$ cat config.mk
export PLATFORM = ihp-sg13g2
export DESIGN_NAME = timing_probe
export DESIGN_NICKNAME = d
export VERILOG_FILES = /design/src/rtl/timing_pkg.sv /design/src/rtl/edge_det.sv /design/src/rtl/timing_probe.sv
export SDC_FILE = /design/constraint.sdc
export NUM_CORES = 1
export LEC_CHECK = 0
export ABC_CLOCK_PERIOD_IN_PS = 5500
export BUFFER_PORTS_ARGS = -buffer_cell sg13g2_buf_1
export CORE_AREA = 20 20 154 157
export CTS_BUF_LIST = sg13g2_buf_8
export DETAILED_ROUTE_END_ITERATION = 12
export DIE_AREA = 0 0 174 177
export GPL_ROUTABILITY_DRIVEN = 0
export PLACE_DENSITY = 0.91
export SLEW_MARGIN = 30
export SYNTH_ARGS = -nofsm -noshare
export SYNTH_HDL_FRONTEND = slang
export SYNTH_SLANG_ARGS = --single-unit
$ cat constraint.sdc
create_clock -name clk_i -period 5.5 [get_ports clk_i]
set_input_delay 1.1 -clock clk_i [delete_from_list [all_inputs] [get_ports clk_i]]
set_output_delay 1.1 -clock clk_i [all_outputs]
set_load 0.01 [all_outputs]
$ cat src/rtl/timing_pkg.sv
// timing_pkg: shared measurement struct, 1080p defaults and lock limits for timing_probe.
package timing_pkg;
  localparam int H_WIDTH_DEF = 1920;
  localparam int H_START_DEF = 2008;
  localparam int H_TOTAL_DEF = 2200;
  localparam int V_HEIGHT_DEF = 1080;
  localparam int CW_DEF = 12;
  localparam int CW_MAX = 16;
  localparam int LOCK_FRAMES_MAX = 15;
  localparam int LCW = 4;
  typedef struct packed {
    logic [CW_MAX-1:0] width;
    logic [CW_MAX-1:0] start;
    logic [CW_MAX-1:0] total;
    logic [CW_MAX-1:0] height;
  } meas_t;
endpackage

$ cat src/rtl/edge_det.sv
// edge_det: two-flop sampler with single-cycle rise/fall strobes.
module edge_det (
  input  logic clk_i,
  input  logic rst_i,
  input  logic d,
  output logic rise,
  output logic fall
);
  logic s1, s2;
  always_ff @(posedge clk_i or posedge rst_i)
    if (rst_i) {s1, s2} <= 2'b00;
    else {s1, s2} <= {d, s1};
  assign rise = s1 & ~s2;
  assign fall = ~s1 & s2;
endmodule

$ cat src/rtl/timing_probe.sv
// timing_probe: measures hs/vs/de timing per frame and publishes it with lock/match status.
// Define PROBE_TIMEOUT_EN to add a vs watchdog that drops lock when frames stop arriving.
module timing_probe
  import timing_pkg::*;
#(
  parameter int H_WIDTH = H_WIDTH_DEF,
  parameter int H_START = H_START_DEF,
  parameter int H_TOTAL = H_TOTAL_DEF,
  parameter int V_HEIGHT = V_HEIGHT_DEF,
  parameter int CW = CW_DEF,
  parameter int LOCK_FRAMES = 2
) (
  input  logic          clk_i,
  input  logic          rst_i,
  input  logic          hs_i,
  input  logic          vs_i,
  input  logic          de_i,
  output logic [CW-1:0] h_width_o,
  output logic [CW-1:0] h_start_o,
  output logic [CW-1:0] h_total_o,
  output logic [CW-1:0] v_height_o,
  output logic          valid_o,
  output logic          locked_o,
  output logic          match_o,
  output logic          frame_o
);
  localparam logic [CW-1:0] MAX = '1;
  localparam logic [LCW-1:0] LF = LCW'(LOCK_FRAMES);
  localparam meas_t EXP = '{width: CW_MAX'(H_WIDTH), start: CW_MAX'(H_START),
                            total: CW_MAX'(H_TOTAL), height: CW_MAX'(V_HEIGHT)};
  logic hs_rise, vs_rise, de_rise, de_fall, unused_hs_fall, unused_vs_fall;
  logic [CW-1:0] cnt, lines, ref_w, ref_s, ref_t;
  logic w_ok, s_ok, t_ok, has_de, hs_arm, incons, ovf;
  logic good, same, tmo;
  logic [LCW-1:0] lock_cnt, lock_nx;
  meas_t pub, meas;

  edge_det u_hs (.clk_i(clk_i), .rst_i(rst_i), .d(hs_i), .rise(hs_rise), .fall(unused_hs_fall));
  edge_det u_vs (.clk_i(clk_i), .rst_i(rst_i), .d(vs_i), .rise(vs_rise), .fall(unused_vs_fall));
  edge_det u_de (.clk_i(clk_i), .rst_i(rst_i), .d(de_i), .rise(de_rise), .fall(de_fall));

  // Per-field references: start only becomes known after de falls, so each field locks in on its own first sample.
  always_ff @(posedge clk_i or posedge rst_i)
    if (rst_i) begin
      cnt <= '0;
      lines <= '0;
      {ref_w, ref_s, ref_t} <= '0;
      {w_ok, s_ok, t_ok, has_de, hs_arm, incons, ovf} <= '0;
    end else begin
      cnt <= de_rise ? CW'(1) : cnt == MAX ? cnt : cnt + CW'(1);
      if (!de_rise && cnt == MAX) ovf <= 1'b1;
      if (de_fall) begin
        lines <= lines == MAX ? lines : lines + CW'(1);
        if (lines == MAX) ovf <= 1'b1;
        w_ok <= 1'b1;
        if (!w_ok) ref_w <= cnt;
        else if (cnt != ref_w) incons <= 1'b1;
      end
      if (hs_rise && hs_arm) begin
        hs_arm <= 1'b0;
        s_ok <= 1'b1;
        if (!s_ok) ref_s <= cnt;
        else if (cnt != ref_s) incons <= 1'b1;
      end
      if (de_rise) begin
        hs_arm <= 1'b1;
        has_de <= 1'b1;
      end
      if (de_rise && has_de) begin
        t_ok <= 1'b1;
        if (!t_ok) ref_t <= cnt;
        else if (cnt != ref_t) incons <= 1'b1;
      end
      if (vs_rise) begin
        lines <= '0;
        {ref_w, ref_s, ref_t} <= '0;
        {w_ok, s_ok, t_ok, incons, ovf} <= '0;
        has_de <= de_rise;
        hs_arm <= de_rise;
      end
    end

  always_comb begin
    meas = '{width: CW_MAX'(ref_w), start: CW_MAX'(ref_s), total: CW_MAX'(ref_t), height: CW_MAX'(lines)};
    good = lines >= CW'(2) && !incons && !ovf;
    same = valid_o && meas == pub;
    lock_nx = !same ? LCW'(1) : lock_cnt >= LF ? LF : lock_cnt + LCW'(1);
  end

`ifdef PROBE_TIMEOUT_EN
  logic [CW+9:0] wd;
  always_ff @(posedge clk_i or posedge rst_i)
    if (rst_i) wd <= '0;
    else wd <= vs_rise ? '0 : wd + 1'b1;
  assign tmo = &wd;
`else
  assign tmo = 1'b0;
`endif

  always_ff @(posedge clk_i or posedge rst_i)
    if (rst_i) begin
      pub <= '0;
      lock_cnt <= '0;
      {valid_o, locked_o, match_o, frame_o} <= '0;
    end else begin
      frame_o <= vs_rise | tmo;
      if (vs_rise && good) begin
        pub <= meas;
        valid_o <= 1'b1;
        lock_cnt <= lock_nx;
        locked_o <= lock_nx >= LF;
        match_o <= lock_nx >= LF && meas == EXP;
      end else if (vs_rise || tmo) begin
        lock_cnt <= '0;
        {valid_o, locked_o, match_o} <= '0;
      end
    end

  assign h_width_o = pub.width[CW-1:0];
  assign h_start_o = pub.start[CW-1:0];
  assign h_total_o = pub.total[CW-1:0];
  assign v_height_o = pub.height[CW-1:0];
endmodule

==> metrics.md, run 1 <==
| Metric | Value |
|---|---|
| Post-synth top flop | dfrbpq_1 |
| CTS tree | built |
| Part of the cycle the worst path needs | between 30% and 40% |
| Placed cell areas | 11780 um^2 |
| Vias in the first global route | 5358 |
| Postcts setup bufs | 0 |
| Clock Sink Count | approximately 130 |
| Htree depth | 5 |
| Largest net degree at the start of global routing | 17 |
| Remaining DRCs | 0 |
| Yosys warning count | 1 |
| Row count | 35 |
| Routed WL | about 25 mm |
| Post-cts resize count | 0 |
| Yosys top cell by area | dfrbpq_1 |
| Fmax | roughly 460 MHz |
| Root buf cell | buf_8 |
| First drt pass iteration count | 4 |
| Clk Latency, worst-skew pair | 300 ps |
| Commonest cells in the netlist | dfrbpq_1 (126), nand2_1 (104), xor2_1 (65) |
| Die Ht | 177 um |
| Overall Power | 0.002596 W |
| Core Region | between 15000 and 20000 um^2 |
| Area grow syn2layout | 13.77% |
| Boundary Pins | 57 |
| Failing checks | max-fanout violations |
| Post-synth top area share | between 50% and 60% |
| WS Path Type | reg -> reg |
| Antenna Nets Post-Route | 0 |
| Wire per inst | 33.23 um |
| Main area contributors after synthesis | dfrbpq_1 (54%), xor2_1 (8.3%), nand2_1 (6.6%), mux2_1 (4.8%), a21oi_1 (3.7%) |
| Reg2reg path depth | 8 |
| Leak | 400.3 nW |
| Design area | 12950 um^2 |
| Hold Crit Depth | 0 |
| HP Class | reg -> reg |
| Top-count cell post-synth | dfrbpq_1 |
| Hpwl dp | 17.62 mm |
| Max-cap check violation count | 0 |
| Clock Path Buffers | 3 |
| Startpoint Class | flip-flop |
| DR vias/cell | 7.244 |
| Synthesized flop and latch total | roughly 130 |
| Drt first-iter violations | 382 |
| Hold Fails Final Rpt | 0 |
| Setup-failing EPs final | 0 |
| Seq/Total Area, Yosys | 54.23% |
| Netlist cell types | 29 |
| Total GRT Usage | 11.24% |
| Crit-path max FO | 8 |
| First-pass GRT wire length | 39.02 mm |
| Initial antenna violation count | 0 |
| Post-Syn Nets | 659 |
| Post-Route Setup TNS | 0 ps |
| Worst hold slack | just over 200 ps |
| # Taps | 0 |
| Die Width | 174 um |
| Starting Density | 64.48% |
| Final net count | 771 |
| Antenna Cells | 0 |
| Hold-fix buffers, CTS | 0 |
| Critical Path End Type | flip-flop |
| Fin. max-slew vios | 0 |
| Slew margin rel. | 83.85% |
| Die area | just over 30000 um^2 |
| Clock slew at reported path FFs | 20 ps |
| Max-fanout violation count | 1 |
| Worst path arrival time | 2350 ps |
| Total number of vias | 5549 |
| Pwr/cell area | roughly 200 nW/um^2 |
| Worst Path Required | 5670 ps |
| Port Buf Inserts | 56 |
| Status | complete, but fails checks |
| Fin Clk Skew | between 9 and 10 ps |
| Post-Syn Area | about 11000 um^2 |
| RSZ-0062 raised after global routing | no |
| Synthesized instance count | 654 |
| Final worst slack | 3320 ps |
| TritonCTS buffer count | 49 |
| Mean Syn Cell Area | 17.41 um^2 |
| Layout cell share with drive strength beyond 1 | 6.789% |
| Pre-CTS setup slack | 3177 ps |
| VDD IR max | 1.896 mV |
| Worst-Margin Slew | 405.0 ps |
| Min Tclk post-route | 2180 ps |
| Global route overflow | 0 |
==> metrics by stage <==
stage	util (%)	instances
final	73.36	766
after global routing	73.36	766
after CTS	73.36	766
after detailed placement	66.75	715
after global placement	66.75	715
after floorplan	-	654
==> cell families after synthesis <==
kind of cell,synth area share (%)
multiplexers,4.782
XOR/XNOR,9.309
AO/OA/AOI/OAI,8.045
flip-flops,54.23
buffers and inverters,5.356
AND/OR/NAND/NOR,18.28
==> registers in the layout, summed over array words and instances (netlist names), 2 cells and up <==
signal	cells
cnt	12
h_start_o	12
h_total_o	12
h_width_o	12
lines	12
lock_cnt	2
ref_s	12
ref_t	12
ref_w	12
v_height_o	12
==> path summary, 6_finish.rpt <==
| check | slack, ps | startpoint | endpoint |
|---|---|---|---|
| setup / recovery | 3320 | lines[8] | h_total_o[2] |
| hold / removal | 210 | u_hs.s1 | u_hs.s2 |
| setup reg to reg | 3320 | lines[8] | h_total_o[2] |
| hold reg to reg | 210 | u_hs.s1 | u_hs.s2 |
| max in group asynchronous | 3460 | rst_i | h_total_o[2] |
| min in group asynchronous | 1240 | rst_i | h_width_o[4] |
==> report_power, final <==
group / total [W] / switching [W] / internal (W)
sequential: 0.00139 / 0.0000590 / 0.00133
clock: 0.000968 / 0.000316 / 0.000651
combinational: 0.000237 / 0.000135 / 0.000102
total: 0.00260 / 0.000510 / 0.00208
==> placed cells by master (no fill, tap or decap), types with 30 or more instances in the layout <==
cell type  count
buf_1        110
buf_8         49
xor2_1        65
inv_1         41
dfrbpq_1     126
o21ai_1       35
a21oi_1       46
mux2_1        30
nand2_1      104
==> routing by layer <==
| layer | up-vias | routed length, um | part of all wire, % | global-route usage [%] |
|---|---|---|---|---|
| Metal2 | 2594 | 11970 | 47 | 29.25 |
| Metal3 | 423 | 10240 | 40 | 15.46 |
| Metal5 | - | 76 | 0.30 | 0 |
| Metal1 | 2519 | - | - | - |
| Metal4 | 13 | 3166 | 12 | 2.345 |
==> final cells by class <==
class,instances,area [um^2]
flip-flops and latches,126,6173
fillers,651,4703
multi-input cells,440,4601
inverters,39,212.3
repair buffers,110,798.3
clock buffers,49,1156
clock inverters,2,10.89
==> critical path: stages, from the launching register on <==
cell and delay [ps]:
dfrbpq_1 260, nor3_1 160, nand2_1 160, o21ai_1 340, buf_1 260, buf_1 230, buf_1 180, buf_1 230
mux2_1 220
Note: power is estimated with default switching activity, not from simulation.
==> inputs of run 2 (changes only) <==
Settings changed: ABC_AREA set to 1, ABC_CLOCK_PERIOD_IN_PS 5500 to 2050, CORE_AREA 20 20 154 157 to 20 20 162 165, DIE_AREA 0 0 174 177 to 0 0 182 185, PLACE_DENSITY 0.91 to 0.86.
Clock period 5.5 ns to 2.05 ns, I/O delays scaled along.
==> run 2 against run 1 <==
  * The run still ends with max-fanout violations unresolved
  * Sequential power rose to 3.1 times the previous value
  * Global-route usage down 1.1 points
  * Register-to-register slack worse by 2900 ps
  * Non-clock buffer count up 5
  * Critical endpoint is now lines[1]
  * Highest routed layer is now Metal4
==> metrics.md, run 2 <==
| Metric | Value |
|---|---|
| Part of the cycle the worst path needs | 81.53% (+42 points) |
| TritonCTS buffer count | 49 (unchanged) |
| Port Buf Inserts | 56 (unchanged) |
| Fin Clk Skew | 7.131 ps (-1.908 ps) |
| CTS tree | built |
| Die Width | 182 um (+4.6%) |
| Yosys warning count | 1 (unchanged) |
| First-pass GRT wire length | 39.10 mm (+0.18%) |
| Synthesized instance count | 839 (+28%) |
| Worst hold start | de_i |
| Commonest cells in the netlist | nand2_1 (198), dfrbpq_1 (126), nor2_1 (124) |
| WP buf/inv | 1 (-3) |
| Root buf cell | buf_8 |
| Post-Route Setup TNS | 0 ps (unchanged) |
| Worst path max stage delay | 260 ps (-80 ps) |
| Status | complete, but fails checks |
| Worst Path Required | 2230 ps (-3440 ps) |
| Placed cell areas | 12520 um^2 (+6.2%) |
| Fmax | 598.3 MHz (+30%) |
| Max-cap check violation count | 0 (unchanged) |
| Worst-Margin Slew | 505.8 ps (+100.9 ps) |
| Core Region | 19800 um^2 (+12%) |
| Hold Fails Final Rpt | 0 (unchanged) |
| Worst path most repeated cell | nand2_2 |
| Post-synth top area share | 51.01% (-3.2 points) |
| Leak | 462.5 nW (+16%) |
| DR vias/cell | 6.228 (-14%) |
| Max-fanout violation count | 1 (unchanged) |
| Top-count cell post-synth | nand2_1 |
| Pwr/cell area | 596.4 nW/um^2 (+200%) |
| R2R Path Start | lines[0] |
| Clock Path Buffers | 3 (unchanged) |
| Drt first-iter violations | 322 (-16%) |
| Die area | 33670 um^2 (+9.3%) |
| RSZ-0062 raised after global routing | no |
| Post-cts resize count | 0 (unchanged) |
| Boundary Pins | 57 (unchanged) |
| Yosys top cell by area | dfrbpq_1 |
| Post-layout util | 69.10% (-4.3 points) |
| Setup-failing EPs final | 0 (unchanged) |
| VDD IR max | 8.256 mV (+340%) |
| Final net count | 968 (+26%) |
| Design area | 13680 um^2 (+5.7%) |
| Reg2reg setup slack | 380 ps (-2940 ps) |
| Hold-fix buffers, CTS | 0 (unchanged) |
| Post-Syn Area | 12100 um^2 (+6.3%) |
| Most common cell after layout, fill and taps aside | nand2_1 |
| HP Class | in -> reg |
| Hpwl dp | 18.81 mm (+6.7%) |
| Netlist cell types | 26 (-10%) |
| Layout cell share with drive strength beyond 1 | 6.542% (-0.25 points) |
| Worst path arrival time | 1850 ps (-500 ps) |
| Total number of vias | 5998 (+8.1%) |
| Die Ht | 185 um (+4.5%) |
| Slew margin rel. | 79.83% (-4.0 points) |
| Synthesized flop and latch total | 126 (unchanged) |
| Critical Path End Type | flip-flop |
| Fill count | 946 (+45%) |
| Critical Path, Cell by Cell | nand3_1 > nor2_2 > nand3_1 > nor3_2 > nand2_2 > nand2_2 > buf_1 > nand2_2 > nand2_1 > nand2_1 |
| Placed insts | 912 (+28%) |
| Mean Syn Cell Area | 14.42 um^2 (-17%) |
| Antenna Cells | 0 (unchanged) |
| Remaining DRCs | 0 (unchanged) |
| Seq/Total Area, Yosys | 51.01% (-3.2 points) |
| Hold Crit Depth | 1 (+1) |
| Crit-path max FO | 8 (unchanged) |
| Slowest cell on the critical path | dfrbpq_1 |
| Failing checks | max-fanout violations |
| Main area contributors after synthesis | dfrbpq_1 (51%), nand2_1 (12%), nor2_1 (7.4%), o21ai_1 (5.8%), inv_1 (4.3%) |
| Initial antenna violation count | 0 (unchanged) |
| Routed WL | 25.03 mm (-1.7%) |
| Total GRT Usage | 10.14% (-1.1 points) |
| Startpoint Class | flip-flop |
| Clock Sink Count | 126 (unchanged) |
| Wire per inst | 25.99 um (-22%) |
| Post-synth top flop | dfrbpq_1 |
| # Taps | 0 (unchanged) |
| Vias in the first global route | 5841 (+9.0%) |
| First drt pass iteration count | 4 (unchanged) |
| Postcts setup bufs | 0 (unchanged) |
| Worst path top cell family by delay | simple AND/OR/NAND/NOR gates |
| Most frequent cells in the layout | nand2_1 (198), dfrbpq_1 (126), nor2_1 (124) |
| Fin cells | 963 (+26%) |
| Reg2reg end | lines[1] |
| Fin. max-slew vios | 0 (unchanged) |
| Htree depth | 5 (unchanged) |
| Row count | 37 (+5.7%) |
| Clk Latency, worst-skew pair | 300 ps (about the same) |
| Post-Syn Nets | 844 (+28%) |
| Starting Density | 61.10% (-3.4 points) |
| Global route overflow | 0 (unchanged) |
| Min Tclk post-route | 1671 ps (-508.2 ps) |
| Reg2reg path depth | 10 (+2) |
| Area grow syn2layout | 13.09% |
| Hold endpoint | u_de.s1 |
| Antenna Nets Post-Route | 0 (unchanged) |
| Clock slew at reported path FFs | 30 ps (about the same) |
| WS Path Type | reg -> reg |
| Largest net degree at the start of global routing | 17 (unchanged) |
[run 2: final cells by class]
cell class	instances	area (um^2)	share of cell area (%)
clock buffers	49	1156	8.446
clock inverters	2	10.89	0.07955
flip-flops and latches	126	6173	45.11
multi-input cells	574	4971	36.33
inverters	97	531.6	3.885
repair buffers	115	841.9	6.152
[run 2: per-layer routing]
layer	track usage, %	routed length (um)	up-vias
Metal5	0	0	-
Metal4	0.4342	1488	0
Metal3	15.90	11180	254
Metal2	25.50	12360	2747
Metal1	-	-	2997
[run 2: logic make-up after synthesis]
family	synth area share, %
AO/OA/AOI/OAI	9.237
buffers and inverters	7.902
XOR/XNOR	5.158
flip-flops	51.01
multiplexers	0.7497
AND/OR/NAND/NOR	25.94
[run 2: per-stage QoR]
stage	setup WS, ps	total power (W)	hold WS (ps)
after floorplan	328.1	0.005116	191.1
after global placement	521.0	0.005539	194.4
after detailed placement	426.2	0.005582	201.0
after CTS	417.0	0.008164	181.1
after global routing	225.7	0.008502	162.1
final	378.6	0.008162	192.5
[run 2: worst max-delay path by stage]
stage          startpoint        to  slack (ps)  cells past startpoint
6_report         lines[0]  lines[1]         380                     10
5_1_grt          lines[0]  lines[1]         230                     10
3_3_place_gp     lines[1]  lines[9]         520                     10
4_1_cts          lines[1]  lines[1]         420                     10
2_1_floorplan       rst_i    cnt[0]         330                      1
3_5_place_dp     lines[1]  lines[9]         430                     10
[run 2: report_power, final]
part | switching [W] | total [W] | internal, W
logic | 0.000790 | 0.00132 | 0.000527
clock network | 0.000836 | 0.00258 | 0.00175
registers | 0.000300 | 0.00426 | 0.00396
==> inputs of run 3 (changes only) <==
Settings changed: ABC_AREA 1 to 0, ABC_CLOCK_PERIOD_IN_PS 2050 to 1600, CORE_AREA 20 20 162 165 to 20 20 159 162, DIE_AREA 0 0 182 185 to 0 0 179 182, PLACE_DENSITY 0.86 to 0.85.
Clock period 2.05 ns to 1.6 ns, I/O delays scaled along.
==> run 3 against run 2 <==
  * The run still ends with max-fanout violations unresolved
  * Hold slack lost 87 ps
  * Power grew 9.0%
  * Combinational power shrank 36%
  * Utilization grew 0.63 points
  * Worst setup slack lost 260 ps
  * Final cell count shrank 19%
  * Register-to-register slack lost 260 ps
  * Count of clock-buffer cells in the layout is the same
  * Clock skew shrank 2.4 ps
  * Non-clock buffer count grew 13
  * Flip-flop and latch count is the same
  * Critical endpoint is now match_o
  * Highest routed layer is now Metal5
==> metrics.md, run 3 (same netlist as run 1, synthesis figures left out) <==
| Metric | Value |
|---|---|
| WS Path Type | reg -> reg |
| DR vias/cell | 6.897 (+11%) |
| R2R Path Start | ref_s[8] |
| Max-cap check violation count | 0 (unchanged) |
| Part of the cycle the worst path needs | 92.57% (+11 points) |
| First-pass GRT wire length | 37.40 mm (-4.3%) |
| Clock Path Buffers | 3 (unchanged) |
| Reg2reg setup slack | 120 ps (-260 ps) |
| Critical Path End Type | flip-flop |
| CTS tree | built |
| Metal3 WL | 10.21 mm (-8.7%) |
| Post-cts resize count | 0 (unchanged) |
| Drt first-iter violations | 397 (+23%) |
| Crit path capture | match_o |
| Fmax | 675.2 MHz (+13%) |
| Worst hold slack | 105.4 ps (-87.11 ps) |
| Final worst slack | 118.9 ps (-259.7 ps) |
| Root buf cell | buf_8 |
| Setup-failing EPs final | 0 (unchanged) |
| Clk Latency, worst-skew pair | 300 ps (about the same) |
| Largest net degree at the start of global routing | 17 (unchanged) |
| Layout cell share with drive strength beyond 1 | 8.291% (+1.7 points) |
| Die Width | 179 um (-1.6%) |
| Max-fanout violation count | 1 (unchanged) |
| Clock Sink Count | 126 (unchanged) |
| Die area | 32580 um^2 (-3.2%) |
| VDD IR max | 13.16 mV (+59%) |
| Leak | 455.8 nW (-1.5%) |
| Post-Route Setup TNS | 0 ps (unchanged) |
| Startpoint Class | flip-flop |
| Postcts setup bufs | 0 (unchanged) |
| Placed insts | 733 (-20%) |
| Fin. max-slew vios | 0 (unchanged) |
| Wire per inst | 30.93 um (+19%) |
| Boundary Pins | 57 (unchanged) |
| Crit. Startpoint | ref_s[8] |
| Pwr/cell area | 675.6 nW/um^2 (+13%) |
| RSZ-0062 raised after global routing | no |
| Total GRT Usage | 10.15% (about the same) |
| Global route overflow | 0 (unchanged) |
| Hpwl dp | 18.27 mm (-2.9%) |
| Die Ht | 182 um (-1.6%) |
| Hold-fix buffers, CTS | 0 (unchanged) |
| Hold Fails Final Rpt | 0 (unchanged) |
| Reg2reg path depth | 6 (-4) |
| Placed cell areas | 11980 um^2 (-4.3%) |
| Clock slew at reported path FFs | 20 ps (about the same) |
| Htree depth | 5 (unchanged) |
| # Taps | 0 (unchanged) |
| Initial antenna violation count | 0 (unchanged) |
| Slew margin rel. | 87.43% (+7.6 points) |
| Starting Density | 60.30% (-0.80 points) |
| Worst path arrival time | 1640 ps (-210 ps) |
| HP Class | in -> reg |
| Row count | 36 (-2.7%) |
| Total number of vias | 5407 (-9.9%) |
| DRT Metal2 WL | 11.72 mm (-5.2%) |
| Status | complete, but fails checks |
| Failing checks | max-fanout violations |
| Fin Clk Skew | 4.689 ps (-2.442 ps) |
| Design area | 13160 um^2 (-3.8%) |
| Vias in the first global route | 5226 (-11%) |
| Core Region | 18880 um^2 (-4.7%) |
| Area grow syn2layout | 15.62% |
| Worst-Margin Slew | 315.3 ps (-190.5 ps) |
| Routed WL | 24.25 mm (-3.1%) |
| Fill count | 794 (-16%) |
| Metal4 WL | 2.211 mm (+49%) |
| Pre-CTS setup slack | 113.8 ps (-312.4 ps) |
| Final net count | 789 (-18%) |
| Most frequent cells in the layout | dfrbpq_1 (126), buf_1 (117), nand2_1 (104) |
| Remaining DRCs | 0 (unchanged) |
| Antenna Cells | 0 (unchanged) |
| First drt pass iteration count | 5 (+1) |
| Port Buf Inserts | 56 (unchanged) |
| Crit-path max FO | 5 (-3) |
| Fin cells | 784 (-19%) |
| TritonCTS buffer count | 49 (unchanged) |
| Hold Crit Depth | 1 (unchanged) |
| Reg2reg end | match_o |
| Antenna Nets Post-Route | 0 (unchanged) |
| Worst Path Required | 1760 ps (-470 ps) |
| Min Tclk post-route | 1481 ps (-190.3 ps) |
| Most common cell after layout, fill and taps aside | dfrbpq_1 |
[run 3: where the power goes]
group | total (W) | switching (W) | internal (W)
logic | 0.000845 | 0.000475 | 0.000370
registers | 0.00477 | 0.000192 | 0.00458
clock network | 0.00328 | 0.00104 | 0.00224
total | 0.00889 | 0.00170 | 0.00719
[run 3: worst min-delay path by stage]
stage,slack [ps],startpoint,to
5_1_grt,90,hs_i,u_hs.s1
2_1_floorplan,190,u_hs.s1,u_hs.s2
3_5_place_dp,200,u_hs.s1,u_hs.s2
6_report,110,hs_i,u_hs.s1
3_3_place_gp,200,u_hs.s1,u_hs.s2
4_1_cts,90,hs_i,u_hs.s1
[run 3: routing by layer]
layer | vias up | GRT usage [%] | part of all wire, %
Metal2 | 2497 | 26.05 | 48
Metal1 | 2560 | - | -
Metal5 | - | 0 | 0.43
Metal3 | 332 | 15.10 | 42
Metal4 | 18 | 0.5856 | 9.1
[run 3: area by class of cell]
| class | count | area (um^2) | share of cell area, % |
|---|---|---|---|
| Multi-Input combinational cell | 440 | 4612 | 35.04 |
| Sequential cell | 126 | 6173 | 46.90 |
| Clock buffer | 49 | 1156 | 8.781 |
| Timing Repair Buffer | 128 | 992.5 | 7.541 |
| Clock inverter | 2 | 10.89 | 0.08271 |
| Inverter | 39 | 217.7 | 1.654 |
[run 3: stage by stage]
step                util, %  total power (W)
finish                69.72         0.008893
global route          69.72         0.009160
CTS                   69.67         0.008886
detailed placement    63.49         0.005619
global placement      63.49         0.005585
floorplan                 -         0.005306
[run 3: worst max-delay path: stages (launching register included)]
cell and delay, ps:
dfrbpq_1 240, xor2_1 130, nor3_1 260, nand3_1 210, nor4_1 200, nand3_1 170, o21ai_1 130
